## config.mk

```make
export PLATFORM = asap7
export DESIGN_NAME = calendar_set_ctrl
export DESIGN_NICKNAME = d
export VERILOG_FILES = /design/src/rtl/cal_pkg.sv /design/src/rtl/cal_days_in_month.sv /design/src/rtl/calendar_set_ctrl.sv
export SDC_FILE = /design/constraint.sdc
export NUM_CORES = 1
export LEC_CHECK = 0
export BUFFER_PORTS_ARGS = -buffer_cell BUFx2_ASAP7_75t_R
export CORE_ASPECT_RATIO = 1.4
export CORE_MARGIN = 2
export CORE_UTILIZATION = 55
export CORNER = WC
export CTS_BUF_LIST = BUFx8_ASAP7_75t_R BUFx16f_ASAP7_75t_R
export CTS_CLUSTER_DIAMETER = 20
export CTS_CLUSTER_SIZE = 16
export DETAILED_ROUTE_END_ITERATION = 10
export PLACE_DENSITY = 0.79
export SETUP_SLACK_MARGIN = 2.0
export SYNTH_ARGS = -nofsm -noshare
export SYNTH_HDL_FRONTEND = slang
export SYNTH_HIERARCHICAL = 1
export SYNTH_MINIMUM_KEEP_SIZE = 0
export SYNTH_SLANG_ARGS = --single-unit
```

## constraint.sdc

```tcl
# times in ps, capacitances in fF
create_clock -name clk -period 1040 [get_ports clk]
set_clock_uncertainty 5 [all_clocks]
set_input_delay 208 -clock clk [delete_from_list [all_inputs] [get_ports clk]]
set_output_delay 208 -clock clk [all_outputs]
set_load 0.5 [all_outputs]
```

## src/rtl/cal_pkg.sv

```systemverilog
// Shared types and constants for the calendar set controller and its helpers.
package cal_pkg;

    localparam int DATE_W    = 5;
    localparam int MONTH_W   = 4;
    localparam int YEAR_W    = 7;
    localparam int MONTH_MAX = 12;
    localparam int YEAR_MOD  = 100;

    typedef enum logic [2:0] {
        S_RUN        = 3'd0,
        S_EDIT_YEAR  = 3'd1,
        S_EDIT_MONTH = 3'd2,
        S_EDIT_DATE  = 3'd3,
        S_COMMIT     = 3'd4
    } state_t;

    typedef enum logic [1:0] {
        FIELD_NONE  = 2'd0,
        FIELD_YEAR  = 2'd1,
        FIELD_MONTH = 2'd2,
        FIELD_DATE  = 2'd3
    } field_t;

endpackage

```

## src/rtl/cal_days_in_month.sv

```systemverilog
// Number of days in a month for years 2000..2099; also reused by the date counter's rollover.
module cal_days_in_month
    import cal_pkg::*;
(
    input  logic [MONTH_W-1:0] i_month,
    input  logic [YEAR_W-1:0]  i_year,
    output logic [DATE_W-1:0]  o_days
);

    // Within 2000..2099 every year divisible by four is a leap year, including 2000.
    always_comb begin
        case (i_month)
            4'd2:                      o_days = (i_year[1:0] == 2'b00) ? 5'd29 : 5'd28;
            4'd4, 4'd6, 4'd9, 4'd11:   o_days = 5'd30;
            default:                   o_days = 5'd31;
        endcase
    end

endmodule

```

## src/rtl/calendar_set_ctrl.sv

```systemverilog
// Owns the calendar counters: rotates databus ownership in RUN and runs the
// year/month/date edit sequence that ends in one simultaneous load pulse.
module calendar_set_ctrl
    import cal_pkg::*;
#(
    parameter int SCAN_DIV  = 4,
    parameter int TIMEOUT   = 1000,
    parameter int BLINK_DIV = 8
) (
    input  logic               clk,
    input  logic               clear,
    input  logic               mode_btn,
    input  logic               up_btn,
    input  logic               down_btn,
    input  logic [DATE_W-1:0]  cur_date,
    input  logic [MONTH_W-1:0] cur_month,
    input  logic [YEAR_W-1:0]  cur_year,
    output logic               date_en,
    output logic               month_en,
    output logic               year_en,
    output logic               date_load,
    output logic               month_load,
    output logic               year_load,
    output logic [DATE_W-1:0]  date_data,
    output logic [MONTH_W-1:0] month_data,
    output logic [YEAR_W-1:0]  year_data,
    output logic [1:0]         edit_field,
    output logic               blink
);

    localparam int SCAN_W  = (SCAN_DIV  > 1) ? $clog2(SCAN_DIV)  : 1;
    localparam int IDLE_W  = (TIMEOUT   > 1) ? $clog2(TIMEOUT)   : 1;
    localparam int BLINK_W = (BLINK_DIV > 1) ? $clog2(BLINK_DIV) : 1;

    localparam logic [SCAN_W-1:0]  SCAN_LAST  = SCAN_W'(SCAN_DIV - 1);
    localparam logic [IDLE_W-1:0]  IDLE_LAST  = IDLE_W'(TIMEOUT - 1);
    localparam logic [BLINK_W-1:0] BLINK_LAST = BLINK_W'(BLINK_DIV - 1);

    // Enable vector is {date, month, year}.
    localparam logic [2:0] EN_DATE  = 3'b100;
    localparam logic [2:0] EN_MONTH = 3'b010;
    localparam logic [2:0] EN_YEAR  = 3'b001;
    localparam logic [2:0] EN_NONE  = 3'b000;

    localparam logic [YEAR_W-1:0]  YEAR_LAST  = YEAR_W'(YEAR_MOD - 1);
    localparam logic [MONTH_W-1:0] MONTH_LAST = MONTH_W'(MONTH_MAX);

    state_t               r_state;
    field_t               r_field;
    logic [2:0]           r_en;
    logic                 r_load;
    logic [SCAN_W-1:0]    r_scan;
    logic [IDLE_W-1:0]    r_idle;
    logic [BLINK_W-1:0]   r_blink_cnt;
    logic                 r_blink;
    logic [DATE_W-1:0]    r_date_data;
    logic [MONTH_W-1:0]   r_month_data;
    logic [YEAR_W-1:0]    r_year_data;

    logic                 w_up;
    logic                 w_down;
    logic [DATE_W-1:0]    w_days;

    assign w_up   = up_btn & ~down_btn;
    assign w_down = down_btn & ~up_btn;

    cal_days_in_month u_days (
        .i_month (r_month_data),
        .i_year  (r_year_data),
        .o_days  (w_days)
    );

    always_ff @(posedge clk or posedge clear) begin
        if (clear) begin
            r_state      <= S_RUN;
            r_field      <= FIELD_NONE;
            r_en         <= EN_DATE;
            r_load       <= 1'b0;
            r_scan       <= '0;
            r_idle       <= '0;
            r_blink_cnt  <= '0;
            r_blink      <= 1'b0;
            r_date_data  <= DATE_W'(1);
            r_month_data <= MONTH_W'(1);
            r_year_data  <= '0;
        end else begin
            r_load <= 1'b0;
            case (r_state)
                S_RUN: begin
                    if (mode_btn) begin
                        r_state      <= S_EDIT_YEAR;
                        r_field      <= FIELD_YEAR;
                        r_en         <= EN_YEAR;
                        r_idle       <= '0;
                        r_blink_cnt  <= '0;
                        r_blink      <= 1'b0;
                        r_date_data  <= cur_date;
                        r_month_data <= cur_month;
                        r_year_data  <= cur_year;
                    end else if (r_scan == SCAN_LAST) begin
                        r_scan <= '0;
                        r_en   <= {r_en[0], r_en[2:1]};
                    end else begin
                        r_scan <= r_scan + SCAN_W'(1);
                    end
                end
                S_EDIT_YEAR, S_EDIT_MONTH, S_EDIT_DATE: begin
                    if (r_blink_cnt == BLINK_LAST) begin
                        r_blink_cnt <= '0;
                        r_blink     <= ~r_blink;
                    end else begin
                        r_blink_cnt <= r_blink_cnt + BLINK_W'(1);
                    end
                    // Later assignments below override the blink update on state changes.
                    if (mode_btn) begin
                        r_idle      <= '0;
                        r_blink_cnt <= '0;
                        r_blink     <= 1'b0;
                        case (r_state)
                            S_EDIT_YEAR: begin
                                r_state <= S_EDIT_MONTH;
                                r_field <= FIELD_MONTH;
                                r_en    <= EN_MONTH;
                            end
                            S_EDIT_MONTH: begin
                                r_state <= S_EDIT_DATE;
                                r_field <= FIELD_DATE;
                                r_en    <= EN_DATE;
                                if (r_date_data > w_days)
                                    r_date_data <= w_days;
                            end
                            default: begin
                                r_state <= S_COMMIT;
                                r_field <= FIELD_NONE;
                                r_en    <= EN_NONE;
                                r_load  <= 1'b1;
                            end
                        endcase
                    end else if (w_up || w_down) begin
                        r_idle <= '0;
                        case (r_state)
                            S_EDIT_YEAR: begin
                                if (w_up)
                                    r_year_data <= (r_year_data == YEAR_LAST) ? '0 : r_year_data + YEAR_W'(1);
                                else
                                    r_year_data <= (r_year_data == '0) ? YEAR_LAST : r_year_data - YEAR_W'(1);
                            end
                            S_EDIT_MONTH: begin
                                if (w_up)
                                    r_month_data <= (r_month_data >= MONTH_LAST) ? MONTH_W'(1) : r_month_data + MONTH_W'(1);
                                else
                                    r_month_data <= (r_month_data <= MONTH_W'(1)) ? MONTH_LAST : r_month_data - MONTH_W'(1);
                            end
                            default: begin
                                if (w_up)
                                    r_date_data <= (r_date_data >= w_days) ? DATE_W'(1) : r_date_data + DATE_W'(1);
                                else
                                    r_date_data <= (r_date_data <= DATE_W'(1)) ? w_days : r_date_data - DATE_W'(1);
                            end
                        endcase
                    end else if (r_idle == IDLE_LAST) begin
                        r_state     <= S_RUN;
                        r_field     <= FIELD_NONE;
                        r_en        <= EN_DATE;
                        r_scan      <= '0;
                        r_idle      <= '0;
                        r_blink_cnt <= '0;
                        r_blink     <= 1'b0;
                    end else begin
                        r_idle <= r_idle + IDLE_W'(1);
                    end
                end
                S_COMMIT: begin
                    r_state <= S_RUN;
                    r_field <= FIELD_NONE;
                    r_en    <= EN_DATE;
                    r_scan  <= '0;
                end
                default: begin
                    r_state <= S_RUN;
                    r_field <= FIELD_NONE;
                    r_en    <= EN_DATE;
                    r_scan  <= '0;
                end
            endcase
        end
    end

    assign date_en    = r_en[2];
    assign month_en   = r_en[1];
    assign year_en    = r_en[0];
    assign date_load  = r_load;
    assign month_load = r_load;
    assign year_load  = r_load;
    assign date_data  = r_date_data;
    assign month_data = r_month_data;
    assign year_data  = r_year_data;
    assign edit_field = r_field;
    assign blink      = r_blink;

endmodule

```

==> results of run 1 <==
## kinds of logic (layout without fill, tap and decap cells)
family                     count (synthesis)  after routing  share of synthesized area (%)
buffers and inverters                     75             93                           10.2
adders and majority gates                  1              1                          0.279
xor gates and xnor gates                  16             16                           5.48
AOI/OAI and AO/OA                        114            114                           26.5
and+or+nand+nor                          133            133                           26.0
other                                      2             42                          0.186
DFF                                       39             39                           31.4
## flip-flops by register name, indices dropped and copies added (netlist names), 2 cells and up
name and count:
month_data 4, r_state 3, r_blink_cnt 3, date_data 5, r_scan 2, year_data 7
r_idle 10, r_en 3
## metal layers
metal	share of wire [%]	vias up
M5	3.6	0
M4	10	45
M6	0	0
M2	32	2022
M7	0	-
M3	54	270
M1	-	1388
## final cells by class
type	instances	area [sq um]	area share [%]
well taps	78	2.27	4.33
repair buffers	46	3.35	6.38
multi-input cells	264	27.4	52.2
inverters	39	1.72	3.27
clock inverters	2	0.131	0.250
flip-flops and latches	39	14.8	28.1
clock buffers	6	1.05	2.00
tie cells	42	1.84	3.49
## worst paths after layout
path | start | end | slack, ps | depth (start not counted)
setup / recovery | month_data[1]$_DFFE_PP0P_ | date_data[4]$_DFFE_PP0P_ | 412 | 9
hold / removal | r_idle[9]$_DFFE_PP0P_ | r_idle[9]$_DFFE_PP0P_ | 105 | 2
setup reg to reg | month_data[1]$_DFFE_PP0P_ | date_data[4]$_DFFE_PP0P_ | 412 | 9
hold reg to reg | r_idle[9]$_DFFE_PP0P_ | r_idle[9]$_DFFE_PP0P_ | 105 | 2
max in group asynchronous | clear | r_en[2]$_DFFE_PP1P_ | 679 | 3
min in group asynchronous | clear | year_data[5]$_DFFE_PP0P_ | 168 | 2
## per-stage QoR
step | power, mW | hold slack (ps) | cell area, sq um | util [%]
after floorplan | 0.207 | 97.4 | 48.8 | -
after global placement | 0.218 | 104 | 51.4 | 63.2
after detailed placement | 0.220 | 105 | 51.4 | 63.2
after CTS | 0.248 | 106 | 52.6 | 64.7
after global routing | 0.259 | 109 | 52.6 | 64.7
final | 0.249 | 105 | 52.6 | 64.7
## power groups by stage
stage | logic (mW) | clock network [mW] | registers, mW
2_1_floorplan | 0.148 | 0 | 0.0595
3_3_place_gp | 0.144 | 0 | 0.0736
3_5_place_dp | 0.146 | 0 | 0.0738
4_1_cts | 0.147 | 0.0284 | 0.0733
5_1_grt | 0.155 | 0.0295 | 0.0752
6_report | 0.147 | 0.0282 | 0.0737
## placed cells by master, fill, tap and decap left out, types with 9 or more instances in the layout
master	n
TIEHIx1	42
AO21x1	32
XNOR2x2	9
OAI21x1	13
NAND2x1	25
OR2x2	17
DFFASRHQNx1	39
BUFx2	46
OA21x2	22
INVx1	38
OR4x1	9
OR3x1	26
AND2x2	15
OA211x2	19
NOR2x1	11
AND3x1	18
## worst max-delay path, cell delays in order, from the launching register on
cell and delay [ps]:
DFFASRHQNx1 135, INVx1 56, INVx1 21, OR4x1 79
AO22x1 54, OA211x2 60, OA21x2 43, OA22x2 69
OR4x1 63, AND2x2 32
==> reports/metrics.yaml, run 1 <==
status: "finished, final reports clean"
wl_m4_microns: 103
synth.avg_cell_area_sq_um: 0.124
critPathKind: "reg2reg"
io-pin-count: 46
die_h_microns: 14.9
maxSlewViolCount: 0
grt_pass1_vias: 3432
grt_remaining_overflow: 0
grt_pass1_wl_mm: 1.64
grtUsagem4_pct: 2.36
vias_per_cell: 7.22
dpl.hpwl_microns: 769
synthTopCellsByCount: "DFFASRHQNx1, INVx1, AO21x1"
ir_drop_mv: 1.27
vias: 3725
drv_cap: 0
combPwrFrac_pct: 59.0
area_delta_synth_final_pct: 11.7
ys_warn_count: 33
diodes: 0
grt_max_degree: 21
cts_hold_buf: 0
drc: 0
p_per_area_nw_per_um2: 4730
worstPathRequired_ps: 1097
seqPwrFrac_pct: 29.6
crit_fanout: 10
setup_slack_ps: 412
yosysSeqAreaShare_pct: 31.4
postRouteAntennaNets: 0
grt.busiest_layer: "M3"
synthCells: 380
finalWirelength_mm: 1.02
placed_cells: 508
clockBufferDepth: 2
drive_gt1_share_pct: 34.0
yosysTopAreaCell: "DFFASRHQNx1"
startpoint_type: "flop"
num_rows: 39
drtIter0Drc: 113
h-tree-depth: 2
final.min_clock_period_ps: 628
final_nets: 458
final-setup-viol-count: 0
synth.distinct_cells: 37
post_cts_resized: 0
m3_usage_pct: 15.5
slew_headroom_pct: 34.2
cts_setup_buffers: 0
wl_m2_microns: 324
synth-main-ff-cell: "DFFASRHQNx1"
first_pass_iters: 4
report.final.hold_viol_count: 0
die-area_sq_um: 177
worst_slew_pin_slew_ps: 210
globalRoutem2Util_pct: 13.6
setup_tns_ps: 0
clk_pin_slew_ps: 23
cp-end-kind: "flop"
synthTopCellsByArea: "DFFASRHQNx1, AO21x1, OR3x1, OA21x2, OA211x2"
track_usage_pct: 6.93
cts_buffers: 5
rsz0062_at_grt: "false"
place_ws_ps: 372
cts_tree: "built"
p_int_mw: 0.145
gp_congestion: 0.563
min_period_over_period_pct: 60.4
coreArea_sq_um: 81.3
fill_cells: 496
clk_root_buffer_cell: "BUFx8"
synth_top_area_share_pct: 31.4
finalNonFillerCells: 516
p_clk_share_pct: 11.3
max_freq_mhz: 1590
wl_m3_microns: 550
synth-seq-cells: 39
wire_per_inst_microns: 1.97
p_switching_mw: 0.104
clk_latency_ps: 68
swShare_pct: 41.7
crit_arrival_ps: 685
numPortBuffers: 45
syn_area_sq_um: 47.1
ys_async_sr_fraction_pct: 100
cts.sinks: 39
start_util_pct: 57.9
hold_class: "reg2reg"
die_w_microns: 11.8
p_leak_nw: 492
Note: power is estimated with default switching activity, not from simulation.
==> inputs of run 2 (changes only) <==
--- a/config.mk
+++ b/config.mk
@@ -8,7 +8,7 @@
 export BUFFER_PORTS_ARGS = -buffer_cell BUFx2_ASAP7_75t_R
 export CORE_ASPECT_RATIO = 1.4
 export CORE_MARGIN = 2
-export CORE_UTILIZATION = 55
+export CORE_UTILIZATION = 53
 export CORNER = WC
 export CTS_BUF_LIST = BUFx8_ASAP7_75t_R BUFx16f_ASAP7_75t_R
 export CTS_CLUSTER_DIAMETER = 20
==> constraint.sdc (replaced) <==
# times in ps, capacitances in fF
create_clock -name clk -period 500 [get_ports clk]
set_clock_uncertainty 5 [all_clocks]
set_input_delay 100 -clock clk [delete_from_list [all_inputs] [get_ports clk]]
set_output_delay 100 -clock clk [all_outputs]
set_load 0.5 [all_outputs]
==> reports/metrics.yaml, run 2 (synthesis gave the netlist of run 1 again) <==
clk_latency_ps: 69
clockBufferDepth: 2
largest_reg_flops: 10
p_per_area_nw_per_um2: 9840
h-tree-depth: 2
slew_headroom_pct: 33.9
grt_pass1_wl_mm: 1.65
rr_worst_depth: 10
finalWirelength_mm: 1.03
clk_pin_slew_ps: 25
drtIter0Drc: 97
worstPathRequired_ps: 558
cts.sinks: 39
rsz0062_at_grt: "true"
startpoint_type: "flop"
cts_buffers: 5
setup_slack_ps: -8.43
num_rows: 40
critical_path_depth: 10
setup_tns_ps: -10.5
die_h_microns: 15.2
min_period_over_period_pct: 102
cp-end-kind: "flop"
dpl.hpwl_microns: 796
critPathSlowestCell: "DFFASRHQNx1"
final.min_clock_period_ps: 508
crit_arrival_ps: 566
final-setup-viol-count: 2
grt_max_degree: 30
largest-register: "r_idle"
numPortBuffers: 45
place_ws_ps: -7.24
diodes: 0
final_nets: 500
finalHoldWorstSlack_ps: 60.6
first_pass_iters: 4
start_util_pct: 55.3
final_common_cell: "BUFx2"
max_stage_delay_ps: 105
area_delta_synth_final_pct: 18.9
drc: 0
cp_cell_sequence: "INVx3, OA21x2, OAI21x1, OA21x2, AO22x2, OA211x2, OA21x2, OA22x2, OR4x1, AND2x2"
worst_slew_pin_slew_ps: 212
grt_pass1_vias: 3561
p_leak_nw: 543
placed_cells: 549
ir_drop_mv: 2.86
report.final.hold_viol_count: 0
die_w_microns: 12.0
maxSlewViolCount: 0
violations: "negative setup slack"
drv_cap: 0
path_delay_family: "compound AO/OA/AOI/OAI gates"
max_freq_mhz: 1970
fin_util_pct: 65.7
cts_hold_buf: 0
cpMostUsedCell: "OA21x2"
hold_class: "in2reg"
cts_tree: "built"
die-area_sq_um: 181
layout_common_cells: "BUFx2, TIEHIx1, DFFASRHQNx1, AO21x1, INVx1"
vias_per_cell: 6.93
worst-path-buf-inv: 1
wire_per_inst_microns: 1.84
coreArea_sq_um: 85.1
grt_remaining_overflow: 0
postPlaceCellArea_sq_um: 54.6
gp_congestion: 0.584
vias: 3881
postRouteAntennaNets: 0
io-pin-count: 46
clk_root_buffer_cell: "BUFx8"
finalNonFillerCells: 560
track_usage_pct: 6.85
crit_fanout: 7
critPathKind: "reg2reg"
total_power_mw: 0.550
final_area_sq_um: 56.0
status: "finished, violations left"
drive_gt1_share_pct: 41.5
holdPathStages: 3
## run 2: path summary, 6_finish.rpt
check                      slack [ps]                      start                        to
setup reg to reg                   -8  month_data[1]$_DFFE_PP0P_  date_data[4]$_DFFE_PP0P_
max in group asynchronous         283                      clear     r_scan[1]$_DFFE_PP0P_
hold reg to reg                   105      r_idle[7]$_DFFE_PP0P_     r_idle[7]$_DFFE_PP0P_
hold / removal                     61                cur_year[1]  year_data[1]$_DFFE_PP0P_
min in group asynchronous          78                      clear  date_data[2]$_DFFE_PP0P_
setup / recovery                   -8  month_data[1]$_DFFE_PP0P_  date_data[4]$_DFFE_PP0P_
## run 2: timing repair
| item | in CTS | in global routing |
|---|---|---|
| endpoints found under the setup margin | 5 | 5 |
| pin swaps | 1 | 1 |
| setup buffers | 2 | 1 |
| gates cloned | 0 | 0 |
| gates resized for setup | 2 | 0 |
## run 2: area by class of cell
cell class              count  area (sq um)
clock buffers               5         0.875
clock inverters             3         0.233
fillers                   499          29.2
inverters                  39          1.84
multi-input cells         264          27.4
flip-flops and latches     39          14.8
well taps                  80          2.33
tie cells                  42          1.84
repair buffers             88          6.62
## run 2: routing by layer
layer / wire [microns] / vias to the layer above / share of wire, % / global-route usage [%]
M1: - / 1472 / - / -
M2: 350 / 2133 / 34 / 14.2
M3: 550 / 239 / 53 / 14.9
M4: 88 / 37 / 8.6 / 1.80
M5: 40 / 0 / 3.9 / 2.17
M6: 0 / 0 / 0 / 0
M7: 0 / - / 0 / 0
## run 2: report_power, final
part / switching (mW) / internal, mW
Sequential: 0.0303 / 0.102
Combinational: 0.169 / 0.193
Clock: 0.0269 / 0.0287
## run 2: worst reg2reg max path, stage by stage, from the launching register on
cell,delay [ps]
DFFASRHQNx1,105
INVx3,23
OA21x2,36
OAI21x1,13
OA21x2,29
AO22x2,41
OA211x2,55
OA21x2,42
OA22x2,61
OR4x1,60
AND2x2,32
==> inputs of run 3 (changes only) <==
--- a/config.mk
+++ b/config.mk
@@ -7,14 +7,14 @@
 export LEC_CHECK = 0
 export BUFFER_PORTS_ARGS = -buffer_cell BUFx2_ASAP7_75t_R
 export CORE_ASPECT_RATIO = 1.4
-export CORE_MARGIN = 2
+export CORE_MARGIN = 0.5
 export CORE_UTILIZATION = 53
 export CORNER = WC
 export CTS_BUF_LIST = BUFx8_ASAP7_75t_R BUFx16f_ASAP7_75t_R
 export CTS_CLUSTER_DIAMETER = 20
 export CTS_CLUSTER_SIZE = 16
 export DETAILED_ROUTE_END_ITERATION = 10
-export PLACE_DENSITY = 0.79
+export PLACE_DENSITY = 0.74
 export SETUP_SLACK_MARGIN = 2.0
 export SYNTH_ARGS = -nofsm -noshare
 export SYNTH_HDL_FRONTEND = slang
==> reports/metrics.yaml, run 3 (synthesis gave the netlist of run 1 again) <==
status: "finished, violations left"
violations: "negative setup slack"
die_w_microns: 8.97
cts_hold_buf: 0
grt_pass1_wl_mm: 1.63
globalRoutem2Util_pct: 25.9
first_pass_iters: 4
r2r_slack_ps: -7
cts.sinks: 39
dpl.hpwl_microns: 765
maxSlewViolCount: 0
largest_reg_flops: 10
place_ws_ps: -6.18
final-setup-viol-count: 2
startpoint_type: "flop"
p_switching_mw: 0.226
numPortBuffers: 45
clk_pin_slew_ps: 25
clk_latency_ps: 69
track_usage_pct: 11.6
layout_common_cells: "BUFx2, TIEHIx1, DFFASRHQNx1, AO21x1, INVx1"
m3_usage_pct: 25.7
die-area_sq_um: 109
slew_headroom_pct: 52.6
max_freq_mhz: 1970
wl_m4_microns: 80
grt.busiest_layer: "M2"
final_nets: 500
path_delay_family: "compound AO/OA/AOI/OAI gates"
worst-path-buf-inv: 1
finalHoldWorstSlack_ps: 57.9
combPwrFrac_pct: 65.4
critPathKind: "reg2reg"
p_int_mw: 0.322
grtUsagem4_pct: 1.59
cts_tree: "built"
crit_arrival_ps: 565
rsz0062_at_grt: "true"
cts_buffers: 5
diodes: 0
drtIter0Drc: 86
drc: 0
drive_gt1_share_pct: 41.5
hold_class: "in2async"
area_delta_synth_final_pct: 18.6
vias: 3841
num_rows: 41
clk_root_buffer_cell: "BUFx8"
vias_per_cell: 6.83
coreArea_sq_um: 87.3
finalNonFillerCells: 562
grt_max_degree: 20
finalWirelength_microns: 987
largest-register: "r_idle"
p_clk_share_pct: 10.2
wl_m2_microns: 343
drv_cap: 0
grt_pass1_vias: 3585
clockBufferDepth: 2
start_util_pct: 53.9
worstPathRequired_ps: 559
critPathSlowestCell: "DFFASRHQNx1"
seqPwrFrac_pct: 24.4
io-pin-count: 46
rr_worst_depth: 10
postRouteAntennaNets: 0
die_h_microns: 12.2
p_leak_nw: 539
setup_slack_ps: -6.52
cp_cell_sequence: "INVx3, OA21x2, OAI21x1, OA21x2, AO22x2, OA211x2, OA21x2, OA22x2, OR4x1, AND2x2"
grt_remaining_overflow: 0
wire_per_inst_microns: 1.76
final.min_clock_period_ps: 507
crit_fanout: 7
p_per_area_nw_per_um2: 9810
r2r_start: "month_data[1]$_DFFE_PP0P_"
gp_congestion: 0.512
cp-end-kind: "flop"
cpMostUsedCell: "OA21x2"
final_common_cell: "BUFx2"
ir_drop_mv: 3.30
worst_slew_pin_slew_ps: 152
max_stage_delay_ps: 104
r2r-end: "date_data[4]$_DFFE_PP0P_"
fill_cells: 522
report.final.hold_viol_count: 0
swShare_pct: 41.2
min_period_over_period_pct: 101
h-tree-depth: 2
wl_m3_microns: 540
placed_cells: 552
## run 3: cell types whose count changed in the layout (fill, tap and decap cells not counted)
cell	before	now
BUFx6f	2	0
BUFx3	4	3
INVx4	0	1
INVx5	1	0
INVx2	8	7
BUFx2	82	85
INVx3	2	3
## run 3: repair_timing
| item | 4_1_cts | 5_1_grt |
|---|---|---|
| setup buffers | 1 | 1 |
| gates cloned | 0 | 0 |
| pin swaps | 2 | 2 |
| setup endpoints to repair | 5 | 5 |
| gates resized for setup | 1 | 0 |
## run 3: cell type report
class                           count  area, sq um  area share (%)
Timing Repair Buffer               88         6.46            11.6
Multi-Input combinational cell    264         27.4            49.1
Tap cell                           82         2.39            4.28
Inverter                           39         1.84            3.29
Sequential cell                    39         14.8            26.5
Clock inverter                      3        0.233           0.418
Clock buffer                        5        0.875            1.57
Tie cell                           42         1.84            3.29
## run 3: per-layer routing
layer / share of wire, % / vias up
M3: 55 / 252
M7: 0 / -
M6: 0 / 0
M5: 2.3 / 0
M4: 8.1 / 32
M2: 35 / 2086
M1: - / 1471
## run 3: how the worst max path moves through the flow
| stage | from | slack [ps] | to | depth (start not counted) |
|---|---|---|---|---|
| finish | month_data[1]$_DFFE_PP0P_ | -7 | date_data[4]$_DFFE_PP0P_ | 10 |
| global route | month_data[1]$_DFFE_PP0P_ | -15 | date_data[0]$_DFFE_PP1P_ | 11 |
| CTS | month_data[1]$_DFFE_PP0P_ | -3 | date_data[0]$_DFFE_PP1P_ | 10 |
| detailed placement | month_data[1]$_DFFE_PP0P_ | -6 | date_data[0]$_DFFE_PP1P_ | 11 |
| global placement | month_data[1]$_DFFE_PP0P_ | 3 | date_data[0]$_DFFE_PP1P_ | 11 |
| floorplan | month_data[1]$_DFFE_PP0P_ | -35 | date_data[4]$_DFFE_PP0P_ | 11 |
## run 3: power by group through the flow
stage	logic (mW)	clock network, mW	registers [mW]
after global routing	0.376	0.0591	0.136
final	0.359	0.0559	0.134
after floorplan	0.310	0	0.124
after detailed placement	0.352	0	0.134
after global placement	0.349	0	0.134
after CTS	0.355	0.0563	0.133
## run 3: through the flow
step                      setup TNS, ps  power (mW)  cell area [sq um]  utilization, %
after floorplan                   -68.0       0.434               49.0               -
after detailed placement          -8.66       0.487               54.6            62.5
after CTS                         -5.15       0.545               55.8            63.9
after global routing              -54.3       0.570               55.9            64.0
final                             -10.0       0.548               55.9            64.0
after global placement                0       0.483               54.6            62.5
